===== config.mk =====
export PLATFORM = ihp-sg13g2
export DESIGN_NAME = fir_pin_driver_flat
export DESIGN_NICKNAME = d
export VERILOG_FILES = /design/src/rtl/fir_pin_driver_pkg.sv /design/src/rtl/fir_pin_driver_if.sv /design/src/rtl/fir_pin_clkgen.sv /design/src/rtl/fir_pin_driver.sv /design/src/flat_wrapper.sv
export SDC_FILE = /design/constraint.sdc
export NUM_CORES = 1
export LEC_CHECK = 0
export BUFFER_PORTS_ARGS = -buffer_cell sg13g2_buf_2
export CAP_MARGIN = 40
export CORE_ASPECT_RATIO = 2
export CORE_MARGIN = 20
export CORE_UTILIZATION = 50
export CTS_CLUSTER_DIAMETER = 120
export DETAILED_ROUTE_END_ITERATION = 10
export PLACE_DENSITY = 0.71
export SYNTH_ARGS = -nofsm -noshare
export SYNTH_HDL_FRONTEND = slang
export SYNTH_SLANG_ARGS = --single-unit

===== constraint.sdc =====
create_clock -name clk -period 2.8 [get_ports clk]
set_input_delay 0.28 -clock clk [delete_from_list [all_inputs] [get_ports clk]]
set_output_delay 0.28 -clock clk [all_outputs]
set_load 0.05 [all_outputs]

===== src/rtl/fir_pin_driver_pkg.sv =====
`timescale 1ns/1ps
// Shared types and constants for the FIR pin driver: sequencer states, pin bit positions
// and default widths/timing.
package fir_pin_driver_pkg;

   typedef enum logic [1:0] {
      IDLE   = 2'd0,
      RESET  = 2'd1,
      LOAD   = 2'd2,
      STREAM = 2'd3
   } state_t;

   localparam int PIN_CLK      = 0;
   localparam int PIN_RST      = 1;
   localparam int PIN_WORD_LSB = 2;

   localparam int DEF_BW_IN         = 6;
   localparam int DEF_BW_OUT        = 8;
   localparam int DEF_HALF          = 2;
   localparam int DEF_RESET_PERIODS = 2;

endpackage


===== src/rtl/fir_pin_driver_if.sv =====
`timescale 1ns/1ps
// Host-side bundle of the FIR pin driver: start/coef control, sample stream in,
// captured result stream out and status.
interface fir_pin_driver_if
   import fir_pin_driver_pkg::*;
#(
   parameter int BW_IN  = DEF_BW_IN,
   parameter int BW_OUT = DEF_BW_OUT
);
   logic                     start;
   logic signed [BW_IN-1:0]  coef;
   logic                     s_valid;
   logic signed [BW_IN-1:0]  s_data;
   logic                     s_ready;
   logic                     m_valid;
   logic [BW_OUT-1:0]        m_data;
   logic                     m_mismatch;
   logic [7:0]               err_count;
   logic                     busy;

   modport master (
      output start, coef, s_valid, s_data,
      input  s_ready, m_valid, m_data, m_mismatch, err_count, busy
   );

   modport slave (
      input  start, coef, s_valid, s_data,
      output s_ready, m_valid, m_data, m_mismatch, err_count, busy
   );
endinterface


===== src/rtl/fir_pin_clkgen.sv =====
`timescale 1ns/1ps
// Free-running phase counter for the pin-level DUT clock: one DUT period is 2*HALF clk cycles,
// with strobes on the first and last cycle of each period.
module fir_pin_clkgen #(
   parameter int HALF = 2
) (
   input  logic clk,
   input  logic reset,
   output logic dut_clk,
   output logic period_start,
   output logic period_end
);
   localparam int P  = 2 * HALF;
   localparam int CW = $clog2(P);

   logic [CW-1:0] cnt;

   always_ff @(posedge clk) begin
      if (reset)
         cnt <= '0;
      else if (cnt == CW'(P - 1))
         cnt <= '0;
      else
         cnt <= cnt + CW'(1);
   end

   // DUT rising edge lands on the cnt HALF-1 -> HALF transition
   assign dut_clk      = (cnt >= CW'(HALF));
   assign period_start = (cnt == '0);
   assign period_end   = (cnt == CW'(P - 1));

endmodule


===== src/rtl/fir_pin_driver.sv =====
`timescale 1ns/1ps
// Drives the single-tap pin-level FIR through reset, coefficient load and a sample stream,
// then captures each returned word and compares it with the truncated local product.
module fir_pin_driver
   import fir_pin_driver_pkg::*;
#(
   parameter int BW_IN         = DEF_BW_IN,
   parameter int BW_OUT        = DEF_BW_OUT,
   parameter int HALF          = DEF_HALF,
   parameter int RESET_PERIODS = DEF_RESET_PERIODS
) (
   input  logic             clk,
   input  logic             reset,
   fir_pin_driver_if.slave  host,
   output logic [7:0]       pin_out,
   input  logic [7:0]       pin_in
);
   localparam int RPW = $clog2(RESET_PERIODS + 1);

   function automatic logic [BW_OUT-1:0] trunc_prod(input logic signed [BW_IN-1:0] a,
                                                    input logic signed [BW_IN-1:0] b);
      logic signed [2*BW_IN-1:0] p;
      p = a * b;
      return p[BW_OUT-1:0];
   endfunction

   function automatic logic [7:0] sat_inc8(input logic [7:0] v);
      return (v == 8'hFF) ? v : v + 8'd1;
   endfunction

   state_t                  state, state_nxt;
   logic [RPW-1:0]          rst_per, rst_per_nxt;
   logic                    dut_clk, period_start, period_end;
   logic                    restart_pend, restart, s_ready, hs;
   logic signed [BW_IN-1:0] coef_q;
   logic signed [BW_IN-1:0] word_p0;
   logic                    dut_rst_q;
   logic [BW_OUT-1:0]       exp_p0;
   logic [BW_OUT-1:0]       m_data_p1;
   logic                    vld_p0, vld_p1, mis_p1;
   logic [7:0]              err_cnt;

   fir_pin_clkgen #(.HALF(HALF)) u_clkgen (
      .clk          (clk),
      .reset        (reset),
      .dut_clk      (dut_clk),
      .period_start (period_start),
      .period_end   (period_end)
   );

   // A start (new or still pending) pre-empts everything until the next period boundary
   assign restart = host.start || restart_pend;
   assign s_ready = (state == STREAM) && period_end && !restart;
   assign hs      = s_ready && host.s_valid;

   always_ff @(posedge clk) begin
      if (reset) begin
         state   <= IDLE;
         rst_per <= '0;
      end else begin
         state   <= state_nxt;
         rst_per <= rst_per_nxt;
      end
   end

   always_comb begin
      state_nxt   = state;
      rst_per_nxt = rst_per;
      if (period_end) begin
         if (restart) begin
            state_nxt   = RESET;
            rst_per_nxt = '0;
         end else begin
            case (state)
               RESET: begin
                  if (rst_per == RPW'(RESET_PERIODS - 1))
                     state_nxt = LOAD;
                  else
                     rst_per_nxt = rst_per + RPW'(1);
               end
               LOAD:    state_nxt = STREAM;
               default: state_nxt = state;
            endcase
         end
      end
   end

   // Stage p0: pin word/reset register, updated only on the edge entering cnt=0
   always_ff @(posedge clk) begin
      if (reset) begin
         restart_pend <= 1'b0;
         dut_rst_q    <= 1'b1;
         word_p0      <= '0;
         vld_p0       <= 1'b0;
      end else begin
         if (period_end)
            restart_pend <= 1'b0;
         else if (host.start)
            restart_pend <= 1'b1;

         if (period_end) begin
            dut_rst_q <= (state_nxt == IDLE) || (state_nxt == RESET);
            case (state_nxt)
               LOAD:    word_p0 <= coef_q;
               STREAM:  if (hs) word_p0 <= host.s_data;
               default: word_p0 <= '0;
            endcase
         end

         if (restart)
            vld_p0 <= 1'b0;
         else if (period_end)
            vld_p0 <= hs;
      end
   end

   always_ff @(posedge clk) begin
      if (host.start)
         coef_q <= host.coef;
      if (hs)
         exp_p0 <= trunc_prod(coef_q, host.s_data);
   end

   // Stage p1: capture at the end of a live period, one-cycle result pulse
   always_ff @(posedge clk) begin
      if (reset) begin
         vld_p1    <= 1'b0;
         mis_p1    <= 1'b0;
         m_data_p1 <= '0;
         err_cnt   <= '0;
      end else begin
         if (period_end && vld_p0 && !restart) begin
            vld_p1    <= 1'b1;
            mis_p1    <= (pin_in[BW_OUT-1:0] != exp_p0);
            m_data_p1 <= pin_in[BW_OUT-1:0];
         end else if (period_start) begin
            vld_p1 <= 1'b0;
            mis_p1 <= 1'b0;
         end

         if (host.start)
            err_cnt <= '0;
         else if (vld_p1 && mis_p1)
            err_cnt <= sat_inc8(err_cnt);
      end
   end

   always_comb begin
      pin_out                          = '0;
      pin_out[PIN_CLK]                 = dut_clk;
      pin_out[PIN_RST]                 = dut_rst_q;
      pin_out[PIN_WORD_LSB +: BW_IN]   = word_p0;
   end

   assign host.s_ready    = s_ready;
   assign host.m_valid    = vld_p1;
   assign host.m_data     = m_data_p1;
   assign host.m_mismatch = mis_p1;
   assign host.err_count  = err_cnt;
   assign host.busy       = (state != IDLE);

endmodule

===== src/flat_wrapper.sv =====
// flat-port wrapper written by rule: the top's interface ports become plain ports
module fir_pin_driver_flat import fir_pin_driver_pkg::*;
#(
   parameter int BW_IN         = DEF_BW_IN,
   parameter int BW_OUT        = DEF_BW_OUT,
   parameter int HALF          = DEF_HALF,
   parameter int RESET_PERIODS = DEF_RESET_PERIODS
)
  (clk, reset, pin_out, pin_in, host_start, host_coef, host_s_valid, host_s_data, host_s_ready, host_m_valid, host_m_data, host_m_mismatch, host_err_count, host_busy);
  fir_pin_driver_if #(.BW_IN(BW_IN), .BW_OUT(BW_OUT)) host_i ();
  input  logic clk;
  input  logic reset;
  output logic [7:0] pin_out;
  input  logic [7:0] pin_in;
  input wire logic [$bits(host_i.start)-1:0] host_start;
  input wire logic [$bits(host_i.coef)-1:0] host_coef;
  input wire logic [$bits(host_i.s_valid)-1:0] host_s_valid;
  input wire logic [$bits(host_i.s_data)-1:0] host_s_data;
  output wire logic [$bits(host_i.s_ready)-1:0] host_s_ready;
  output wire logic [$bits(host_i.m_valid)-1:0] host_m_valid;
  output wire logic [$bits(host_i.m_data)-1:0] host_m_data;
  output wire logic [$bits(host_i.m_mismatch)-1:0] host_m_mismatch;
  output wire logic [$bits(host_i.err_count)-1:0] host_err_count;
  output wire logic [$bits(host_i.busy)-1:0] host_busy;
  assign host_i.start = host_start;
  assign host_i.coef = host_coef;
  assign host_i.s_valid = host_s_valid;
  assign host_i.s_data = host_s_data;
  assign host_s_ready = host_i.s_ready;
  assign host_m_valid = host_i.m_valid;
  assign host_m_data = host_i.m_data;
  assign host_m_mismatch = host_i.m_mismatch;
  assign host_err_count = host_i.err_count;
  assign host_busy = host_i.busy;
  fir_pin_driver #(.BW_IN(BW_IN), .BW_OUT(BW_OUT), .HALF(HALF), .RESET_PERIODS(RESET_PERIODS)) u_core (.clk(clk), .reset(reset), .host(host_i), .pin_out(pin_out), .pin_in(pin_in));
endmodule

==> metrics.cfg, run 1 <==
[status]
outcome = completed

[sta]
hold_violations = 0
holdWs_ps = 267
fin_crit_ps = 2070
maxSlewHeadroom_pct = 88.4
grt_setup_unrepaired = false
slew_violations = 0
setup_violations = 0
fmax_mhz = 482
period_share_pct = 74.0
tns_ps = 0
fanout_violations = 0
skew_ps = 2.39
worst_pin_slew_ps = 291

[floorplan]
fp.dieArea_um2 = 22700
die_h_um = 194
start_util_pct = 51.2
num_tap_cells = 0
dieWidth_um = 117
rows = 40
core_area_um2 = 11600
ios = 52

[flow_run]
cap_violations = 0

[worst_setup_path]
worst_ep_arrival_time_ps = 2120
crit_type = register to register
worst-path-max-fanout = 8
crit_required_ps = 2850
cp-start-kind = register
cp-end-kind = register

[cts]
clkLatencyLatePin_ps = 170
cts_buffer_depth = 2
cts_max_level = 3
hold_buffers = 0
clkTransAtPathRegs_ps = 30
cts_setup_buffers = 0
clockRootBuffer = buf_8
tritoncts = done
numCtsBuffers = 9
cts_sinks = 47
cts.repair.resized = 0

[final_layout]
final_cell_area_um2 = 6710
diodes = 0
most-common-layout-cells = nand2_1, buf_2, dfrbpq_1, tiehi, xnor2_1
drive_gt1_share_pct = 13.5
final_common_cell = nand2_1
nets = 528
stdcell_count = 503
syn_to_final_growth_pct = 12.9

[placed_design]
dpl_cell_area_um2 = 6500
hpwl_mm = 9.28
port_buffers = 51
place_congestion = 0.510
place_inst = 493

[routing]
drt_iter0_drc = 197
wl_mm = 11.1
wl_per_cell_um = 22.1
drcViolationCount = 0
ant_nets = 0
vias_per_cell = 5.77
via_count = 2904
first_pass_iters = 5

[global_route]
busiest_layer = Metal2
grt_pass1_wl_mm = 17.4
antenna_found_initial = 0
grt_max_degree = 9
track_usage_pct = 6.96
grt_pass1_vias = 2783
use_metal4_pct = 0.710
gr-usage-metal3_pct = 7.88
grt_use_metal2_pct = 21.4
overflow = 0

[min_path]
hp-class = primary input to register

[yosys]
synth-simple-area-share_pct = 25.1
synth_warnings = 1
synthCells = 408
syn_area_um2 = 5940
synth.area.mux_share_pct = 1.53
synth_xor_xnor_area_share_pct = 12.2
ys_seq_elements = 47
yosysSeqAreaShare_pct = 38.7
ys_types = 33
synth-compound-area-share_pct = 14.7
synth_comb_area_leader = simple AND/OR/NAND/NOR gates
avgSynthCellArea_um2 = 14.6

[pwr]
power_mw = 1.66
power.density_nw_per_um2 = 247
vdd_drop_max_mv = 2.96
p_leak_nw = 329

[routing by layer]
metal	share of wire, %	wire length (um)	up-vias
Metal1	-	-	1556
Metal5	0	0	-
Metal2	59	6580	1251
Metal3	34	3800	97
Metal4	6.7	746	0
[synthesized netlist by cell type]
master	count	share of area [%]
nand2_2	5	0.92
nor3_1	22	3.4
tiehi	1	0.12
nor2_1	25	3.1
and3_1	3	0.64
a22oi_1	5	0.91
nand3b_1	2	0.43
buf_16	3	2.3
a221oi_1	13	3.2
xor2_1	9	2.2
nand2b_1	5	0.76
nand2_1	63	7.7
inv_1	6	0.55
nand3_1	12	1.8
or2_1	5	0.76
or2_2	1	0.18
nor2b_1	14	2.1
or3_1	1	0.21
o21ai_1	35	5.3
mux2_1	5	1.5
a21oi_1	29	4.4
buf_8	1	0.40
buf_1	26	3.2
buf_4	3	0.73
a21o_1	4	0.85
xnor2_1	41	10
nor4_1	1	0.18
and3_2	1	0.21
dfrbpq_1	47	39
nor2_2	1	0.18
nand4_1	3	0.55
and2_1	13	2.0
buf_2	3	0.46
[where the power goes]
group	switching [mW]	internal, mW
clock	0.160	0.237
combinational	0.185	0.134
sequential	0.0152	0.927
[path summary, 6_finish.rpt]
check	start	end	slack, ps	cells after the start
setup reg to reg	u_core.coef_q[1]	u_core.exp_p0[7]	730	12
setup / recovery	u_core.coef_q[1]	u_core.exp_p0[7]	730	12
hold reg to reg	u_core.restart_pend	u_core.vld_p0	290	1
hold / removal	host_coef[0]	u_core.coef_q[0]	270	3
[logic make-up after synthesis]
family / after synthesis
AO/OA/AOI/OAI: 86
XOR/XNOR: 50
buffers and inverters: 42
flip-flops: 47
multiplexers: 5
other: 1
AND/OR/NAND/NOR: 177
[critical path: stages, from the launching register on]
cell and delay [ps]:
dfrbpq_1 280, nand2_2 80, buf_1 160, xnor2_1 140, a221oi_1 190, a21oi_1 170
o21ai_1 210, nand2_2 90, xnor2_1 170, a21oi_1 100, a221oi_1 180, xnor2_1 110
o21ai_1 80
[flip-flops by register name, summed over array words and instances (netlist names)]
name / count
u_core.coef_q: 6
u_core.rst_per: 2
u_core.host.m_data: 8
u_core.host.m_mismatch: 1
u_core.u_clkgen.cnt: 2
u_core.restart_pend: 1
u_core.host.err_count: 8
u_core.host.m_valid: 1
u_core.word_p0: 6
u_core.exp_p0: 8
u_core.dut_rst_q: 1
u_core.state: 2
u_core.vld_p0: 1
[per-stage QoR]
| step | setup slack [ps] | utilization [%] |
|---|---|---|
| 4_1_cts | 733 | 57.8 |
| 3_5_place_dp | 621 | 55.9 |
| 2_1_floorplan | 993 | - |
| 3_3_place_gp | 646 | 55.9 |
| 6_report | 727 | 57.8 |
| 5_1_grt | 544 | 57.8 |
[area by class of cell]
type / instances / area, um2
Clock buffer: 9 / 212
Clock inverter: 1 / 5.44
Inverter: 6 / 32.7
Fill cell: 684 / 4900
Sequential cell: 47 / 2300
Tie cell: 47 / 341
Multi-Input combinational cell: 318 / 3180
Timing Repair Buffer: 75 / 637
No activity file was read; power rests on OpenSTA's default activity.
==> inputs of run 2 (changes only) <==
--- a/config.mk
+++ b/config.mk
@@ -12,7 +12,7 @@
 export CORE_UTILIZATION = 50
 export CTS_CLUSTER_DIAMETER = 120
 export DETAILED_ROUTE_END_ITERATION = 10
-export PLACE_DENSITY = 0.71
+export PLACE_DENSITY = 0.74
 export SYNTH_ARGS = -nofsm -noshare
 export SYNTH_HDL_FRONTEND = slang
 export SYNTH_SLANG_ARGS = --single-unit
==> constraint.sdc (replaced) <==
create_clock -name clk -period 1.8 [get_ports clk]
set_input_delay 0.18 -clock clk [delete_from_list [all_inputs] [get_ports clk]]
set_output_delay 0.18 -clock clk [all_outputs]
set_load 0.05 [all_outputs]
==> run 2 against run 1 <==
Effect of this change:
- the run now ends with setup timing unresolved
- largest cell class unchanged
- clock power increased by 54%
- critical path type unchanged
- first-iteration DRC count up 26%
- via count increased by 5.4%
- combinational power grew 76%
- highest routed layer unchanged
- flip-flop and latch count unchanged
- non-clock buffer count grew 39
- largest power group unchanged
- final area rose by 5.4%
==> metrics.cfg, run 2 (same netlist as run 1, synthesis figures left out) <==
[cts]
numCtsBuffers = 9  ; unchanged
clkTransAtPathRegs_ps = 30  ; about the same
clockRootBuffer = buf_8
cts_max_level = 3  ; unchanged
clkLatencyLatePin_ps = 170  ; about the same
tritoncts = done
cts_sinks = 47  ; unchanged
hold_buffers = 0  ; unchanged
cts_buffer_depth = 2  ; unchanged

[pwr]
p_leak_nw = 317  ; -3.6%
power.density_nw_per_um2 = 373  ; +51%
vdd_drop_max_mv = 6.90  ; +130%

[status]
outcome = complete, but fails checks
violations = setup timing

[floorplan]
rows = 40  ; unchanged
die_h_um = 194  ; unchanged
core_area_um2 = 11600  ; unchanged
ios = 52  ; unchanged
fp.dieArea_um2 = 22700  ; unchanged
start_util_pct = 51.2  ; unchanged
dieWidth_um = 117  ; unchanged
num_tap_cells = 0  ; unchanged

[global_route]
grt_pass1_vias = 2891  ; +3.9%
track_usage_pct = 7.24  ; +0.28 points
overflow = 0  ; unchanged
antenna_found_initial = 0  ; unchanged
grt_max_degree = 9  ; unchanged
grt_pass1_wl_mm = 18.2  ; +4.3%

[sta]
hold_violations = 0  ; unchanged
fin_crit_ps = 1830  ; -247 ps
fmax_mhz = 548  ; +14%
worst_pin_slew_ps = 304  ; +13.0 ps
grt_setup_unrepaired = true
slew_violations = 0  ; unchanged
period_share_pct = 101  ; +27 points
skew_ps = 2.42  ; +0.0260 ps
setup_ws_ps = -25.7  ; -753 ps
fanout_violations = 0  ; unchanged
setup_violations = 1  ; +1
maxSlewHeadroom_pct = 87.9  ; -0.52 points

[worst_setup_path]
worst-path-max-fanout = 5  ; -3
worstPathCellList = nand2_2, xnor2_1, a221oi_1, buf_2, and3_1, o21ai_1, buf_1, a21oi_1, a21o_1, nand2_1, a221oi_1, xnor2_1, o21ai_1
critPathSlowestCell = dfrbpq_2
critPathTopFamily = compound AO/OA/AOI/OAI gates
cp-end-kind = register
rrSetupSlack_ps = -30  ; -750 ps
crit_type = register to register
cp-start-kind = register
slowest_delay_ps = 220  ; -60 ps
critPathBufInv = 2  ; +1
worst_ep_arrival_time_ps = 1870  ; -250 ps
crit_required_ps = 1850  ; -1000 ps

[final_layout]
nets = 567  ; +7.4%
syn_to_final_growth_pct = 19.0
nFillCells = 644  ; -5.8%
drive_gt1_share_pct = 16.1  ; +2.5 points
final_common_cell = nand2_1
diodes = 0  ; unchanged
final_cell_area_um2 = 7080  ; +5.4%
most-common-layout-cells = nand2_1, buf_2, buf_1, tiehi, dfrbpq_1
stdcell_count = 542  ; +7.8%

[routing]
drt_iter0_drc = 248  ; +26%
via_count = 3060  ; +5.4%
ant_nets = 0  ; unchanged
vias_per_cell = 5.65  ; -2.2%
wl_per_cell_um = 21.3  ; -3.6%
wl_mm = 11.5  ; +3.9%
first_pass_iters = 5  ; unchanged
drcViolationCount = 0  ; unchanged

[placed_design]
dpl_cell_area_um2 = 6780  ; +4.3%
post-place-ws_ps = -51.1  ; -672 ps
port_buffers = 51  ; unchanged
place_congestion = 0.491  ; -3.7%
hpwl_mm = 9.58  ; +3.2%
place_inst = 526  ; +6.7%

[flow_run]
cap_violations = 0  ; unchanged

[min_path]
hp-class = primary input to register

==> run 2: metal layers <==
| metal | global-route usage, % | up-vias | routed length, um |
|---|---|---|---|
| Metal1 | - | 1636 | - |
| Metal2 | 22.4 | 1323 | 7000 |
| Metal3 | 8.46 | 101 | 3890 |
| Metal4 | 0.194 | 0 | 655 |
| Metal5 | 0 | - | 0 |
==> run 2: what timing repair did <==
item	in CTS	in global routing
gates resized for setup	4	5
setup buffers	3	5
pin swaps	4	17
setup endpoints to repair	1	3
==> run 2: final cells by class <==
type	count	area (um2)	share of cell area (%)
clock buffers	9	212	3.00
clock inverters	1	5.44	0.0769
inverters	6	32.7	0.462
multi-input cells	318	3200	45.2
flip-flops and latches	47	2310	32.6
tie cells	47	341	4.82
repair buffers	114	976	13.8
==> run 2: metrics by stage <==
step / power (mW) / setup TNS [ps] / hold slack (ps) / util, %
global route: 2.74 / -165 / 163 / 60.9
detailed placement: 2.01 / -51.1 / 262 / 58.4
global placement: 2.00 / 0 / 257 / 58.4
floorplan: 1.90 / 0 / 247 / -
finish: 2.64 / -25.7 / 169 / 60.9
CTS: 2.64 / 0 / 154 / 60.5
==> run 2: worst paths after layout <==
path,from,cells after the start,end
max,u_core.coef_q[1],13,u_core.exp_p0[7]
min,reset,2,u_core.word_p0[5]
max reg2reg,u_core.coef_q[1],13,u_core.exp_p0[7]
min reg2reg,u_core.restart_pend,1,u_core.vld_p0
==> run 2: where the power goes <==
group | internal [mW] | total [mW] | switching, mW
clock network | 0.369 | 0.612 | 0.243
logic | 0.249 | 0.560 | 0.312
registers | 1.45 | 1.47 | 0.0221
==> inputs of run 3 (changes only) <==
--- a/config.mk
+++ b/config.mk
@@ -13,6 +13,7 @@
 export CTS_CLUSTER_DIAMETER = 120
 export DETAILED_ROUTE_END_ITERATION = 10
 export PLACE_DENSITY = 0.74
+export RECOVER_POWER = 25
 export SYNTH_ARGS = -nofsm -noshare
 export SYNTH_HDL_FRONTEND = slang
 export SYNTH_SLANG_ARGS = --single-unit
==> run 3 against run 2 <==
Effect of this change:
- the run still ends with setup timing unresolved
- register-to-register slack about the same
- clock power is essentially flat
- sequential power barely moved
- clock-buffer cell count unchanged
- fmax rose by 0.37%
- largest cell class unchanged
- global-route usage stayed put
- setup slack better by 6.7 ps
- clock skew about the same
- sequential share of layout area barely moved
- final area hardly changed
- critical endpoint unchanged
- final cell count unchanged
- combinational power hardly changed
==> metrics.cfg, run 3 (same netlist as run 1, synthesis figures left out) <==
[routing]
drcViolationCount = 0  ; unchanged
drt_iter0_drc = 256  ; +3.2%
vias_per_cell = 5.66  ; +0.20%
ant_nets = 0  ; unchanged
dr_wl_metal3_mm = 3.93  ; +0.85%
metal2Wirelength_mm = 7.02  ; +0.34%
wl_mm = 11.6  ; about the same
wl_metal4_um = 603  ; -7.9%
first_pass_iters = 4  ; -1
wl_per_cell_um = 21.3  ; about the same
via_count = 3066  ; +0.20%

[sta]
tns_ps = -19.0  ; +6.74 ps
skew_ps = 2.38  ; -0.0355 ps
hold_violations = 0  ; unchanged
slew_violations = 0  ; unchanged
maxSlewHeadroom_pct = 87.9  ; about the same
setup_ws_ps = -19.0  ; +6.74 ps
fin_crit_ps = 1820  ; -6.74 ps
worst_pin_slew_ps = 304  ; -0.206 ps
setup_violations = 1  ; unchanged
fmax_mhz = 550  ; +0.37%
grt_setup_unrepaired = true
period_share_pct = 101  ; -0.37 points
fanout_violations = 0  ; unchanged

[final_layout]
most-common-layout-cells = nand2_1, buf_2, buf_1, tiehi, dfrbpq_1
ff_latch_area_um2 = 2310  ; unchanged
multiInputGateArea_um2 = 3200  ; unchanged
fin_util_pct = 60.9  ; about the same
final_common_cell = nand2_1
nets = 567  ; unchanged
final_cell_area_um2 = 7070  ; about the same
drive_gt1_share_pct = 15.7  ; -0.37 points
syn_to_final_growth_pct = 19.0  ; about the same
nFillCells = 645  ; +0.16%
diodes = 0  ; unchanged
stdcell_count = 542  ; unchanged

[pwr]
vdd_drop_max_mv = 6.89  ; -0.15%
power.share.switching_pct = 21.9  ; +0.036 points
p_leak_nw = 317  ; about the same
intPower_mw = 2.06  ; about the same
p_sw_mw = 0.578  ; +0.18%
p_comb_share_pct = 21.2  ; about the same
power.density_nw_per_um2 = 373  ; about the same
power_frac_clock_pct = 23.2  ; about the same
pwr-share-seq_pct = 55.6  ; about the same

[cts]
numCtsBuffers = 9  ; unchanged
cts_max_level = 3  ; unchanged
clockRootBuffer = buf_8
clkTransAtPathRegs_ps = 30  ; about the same
clkLatencyLatePin_ps = 170  ; about the same
cts_sinks = 47  ; unchanged
tritoncts = done
cts_buffer_depth = 2  ; unchanged

[placed_design]
port_buffers = 51  ; unchanged
place_congestion = 0.491  ; unchanged
place_inst = 526  ; unchanged
hpwl_mm = 9.58  ; unchanged
post-place-ws_ps = -51.1  ; unchanged
dpl_cell_area_um2 = 6780  ; unchanged

[global_route]
track_usage_pct = 7.24  ; unchanged
grt_pass1_wl_mm = 18.2  ; unchanged
grt_max_degree = 9  ; unchanged
antenna_found_initial = 0  ; unchanged
overflow = 0  ; unchanged
grt_pass1_vias = 2891  ; unchanged

[floorplan]
die_h_um = 194  ; unchanged
num_tap_cells = 0  ; unchanged
ios = 52  ; unchanged
start_util_pct = 51.2  ; unchanged
core_area_um2 = 11600  ; unchanged
rows = 40  ; unchanged
fp.dieArea_um2 = 22700  ; unchanged
dieWidth_um = 117  ; unchanged

[worst_setup_path]
worst-path-max-fanout = 7  ; +2
rrSetupSlack_ps = -20  ; about the same
cp-start-kind = register
crit_top_cell = xnor2_1
slowest_delay_ps = 230  ; about the same
critPathSlowestCell = dfrbpq_2
crit_required_ps = 1850  ; about the same
crit_type = register to register
crit_start = u_core.coef_q[3]
worstPathCellList = nand2_1, xnor2_1, xnor2_1, buf_2, a21oi_2, o21ai_1, buf_1, a21oi_1, a21o_1, nand2_1, a221oi_1, xnor2_1, o21ai_1
cp-end-kind = register
r2r_cells = 13  ; unchanged
worst_ep_arrival_time_ps = 1870  ; about the same
r2r_end = u_core.exp_p0[7]
r2r-start = u_core.coef_q[3]

[flow_run]
cap_violations = 0  ; unchanged

[status]
outcome = complete, but fails checks
violations = setup timing

[min_path]
worstHoldStart = host_coef[4]
hold_depth = 3  ; +1
holdPathEnd = u_core.coef_q[4]
hp-class = primary input to register

run 3: what timing repair did:
item	in CTS	in global routing
pin swaps	4	17
endpoints found under the setup margin	1	3
setup buffers	3	5
gates cloned	0	0
resized for setup	4	5
hold buffers	0	0
run 3: metal layers:
layer	vias to the layer above	global-route usage [%]	part of all wire [%]
Metal1	1633	-	-
Metal2	1329	22.4	61
Metal3	104	8.46	34
Metal4	0	0.194	5.2
Metal5	-	0	0
run 3: worst max path at each step:
stage	end	cells past startpoint
detailed placement	u_core.exp_p0[7]	12
finish	u_core.exp_p0[7]	13
global placement	u_core.exp_p0[7]	12
floorplan	u_core.exp_p0[7]	12
global route	u_core.exp_p0[7]	13
CTS	u_core.exp_p0[7]	11
run 3: area by class of cell:
class / count / share of cell area (%)
clock buffers: 9 / 3.00
clock inverters: 1 / 0.0770
inverters: 6 / 0.462
multi-input cells: 318 / 45.2
flip-flops and latches: 47 / 32.7
tie cells: 47 / 4.82
repair buffers: 114 / 13.8
run 3: power groups by stage:
| stage | combinational [mW] | sequential [mW] | clock (mW) |
|---|---|---|---|
| 6_report | 0.560 | 1.47 | 0.613 |
| 5_1_grt | 0.615 | 1.47 | 0.658 |
| 4_1_cts | 0.546 | 1.47 | 0.628 |
| 3_5_place_dp | 0.531 | 1.48 | 0 |
| 3_3_place_gp | 0.520 | 1.48 | 0 |
| 2_1_floorplan | 0.418 | 1.48 | 0 |
run 3: per-stage QoR:
stage	hold WS [ps]	power, mW
after floorplan	247	1.90
after global placement	257	2.00
after detailed placement	262	2.01
after CTS	154	2.64
after global routing	176	2.74
final	174	2.64
run 3: worst max-delay path, delay by kind of cell, from the launching register on:
kind                      cells  cell delay [ps]
AOI/OAI and AO/OA             6              650
xor gates and xnor gates      3              400
buffers and inverters         2              210
DFF                           1              230
and+or+nand+nor               2              190
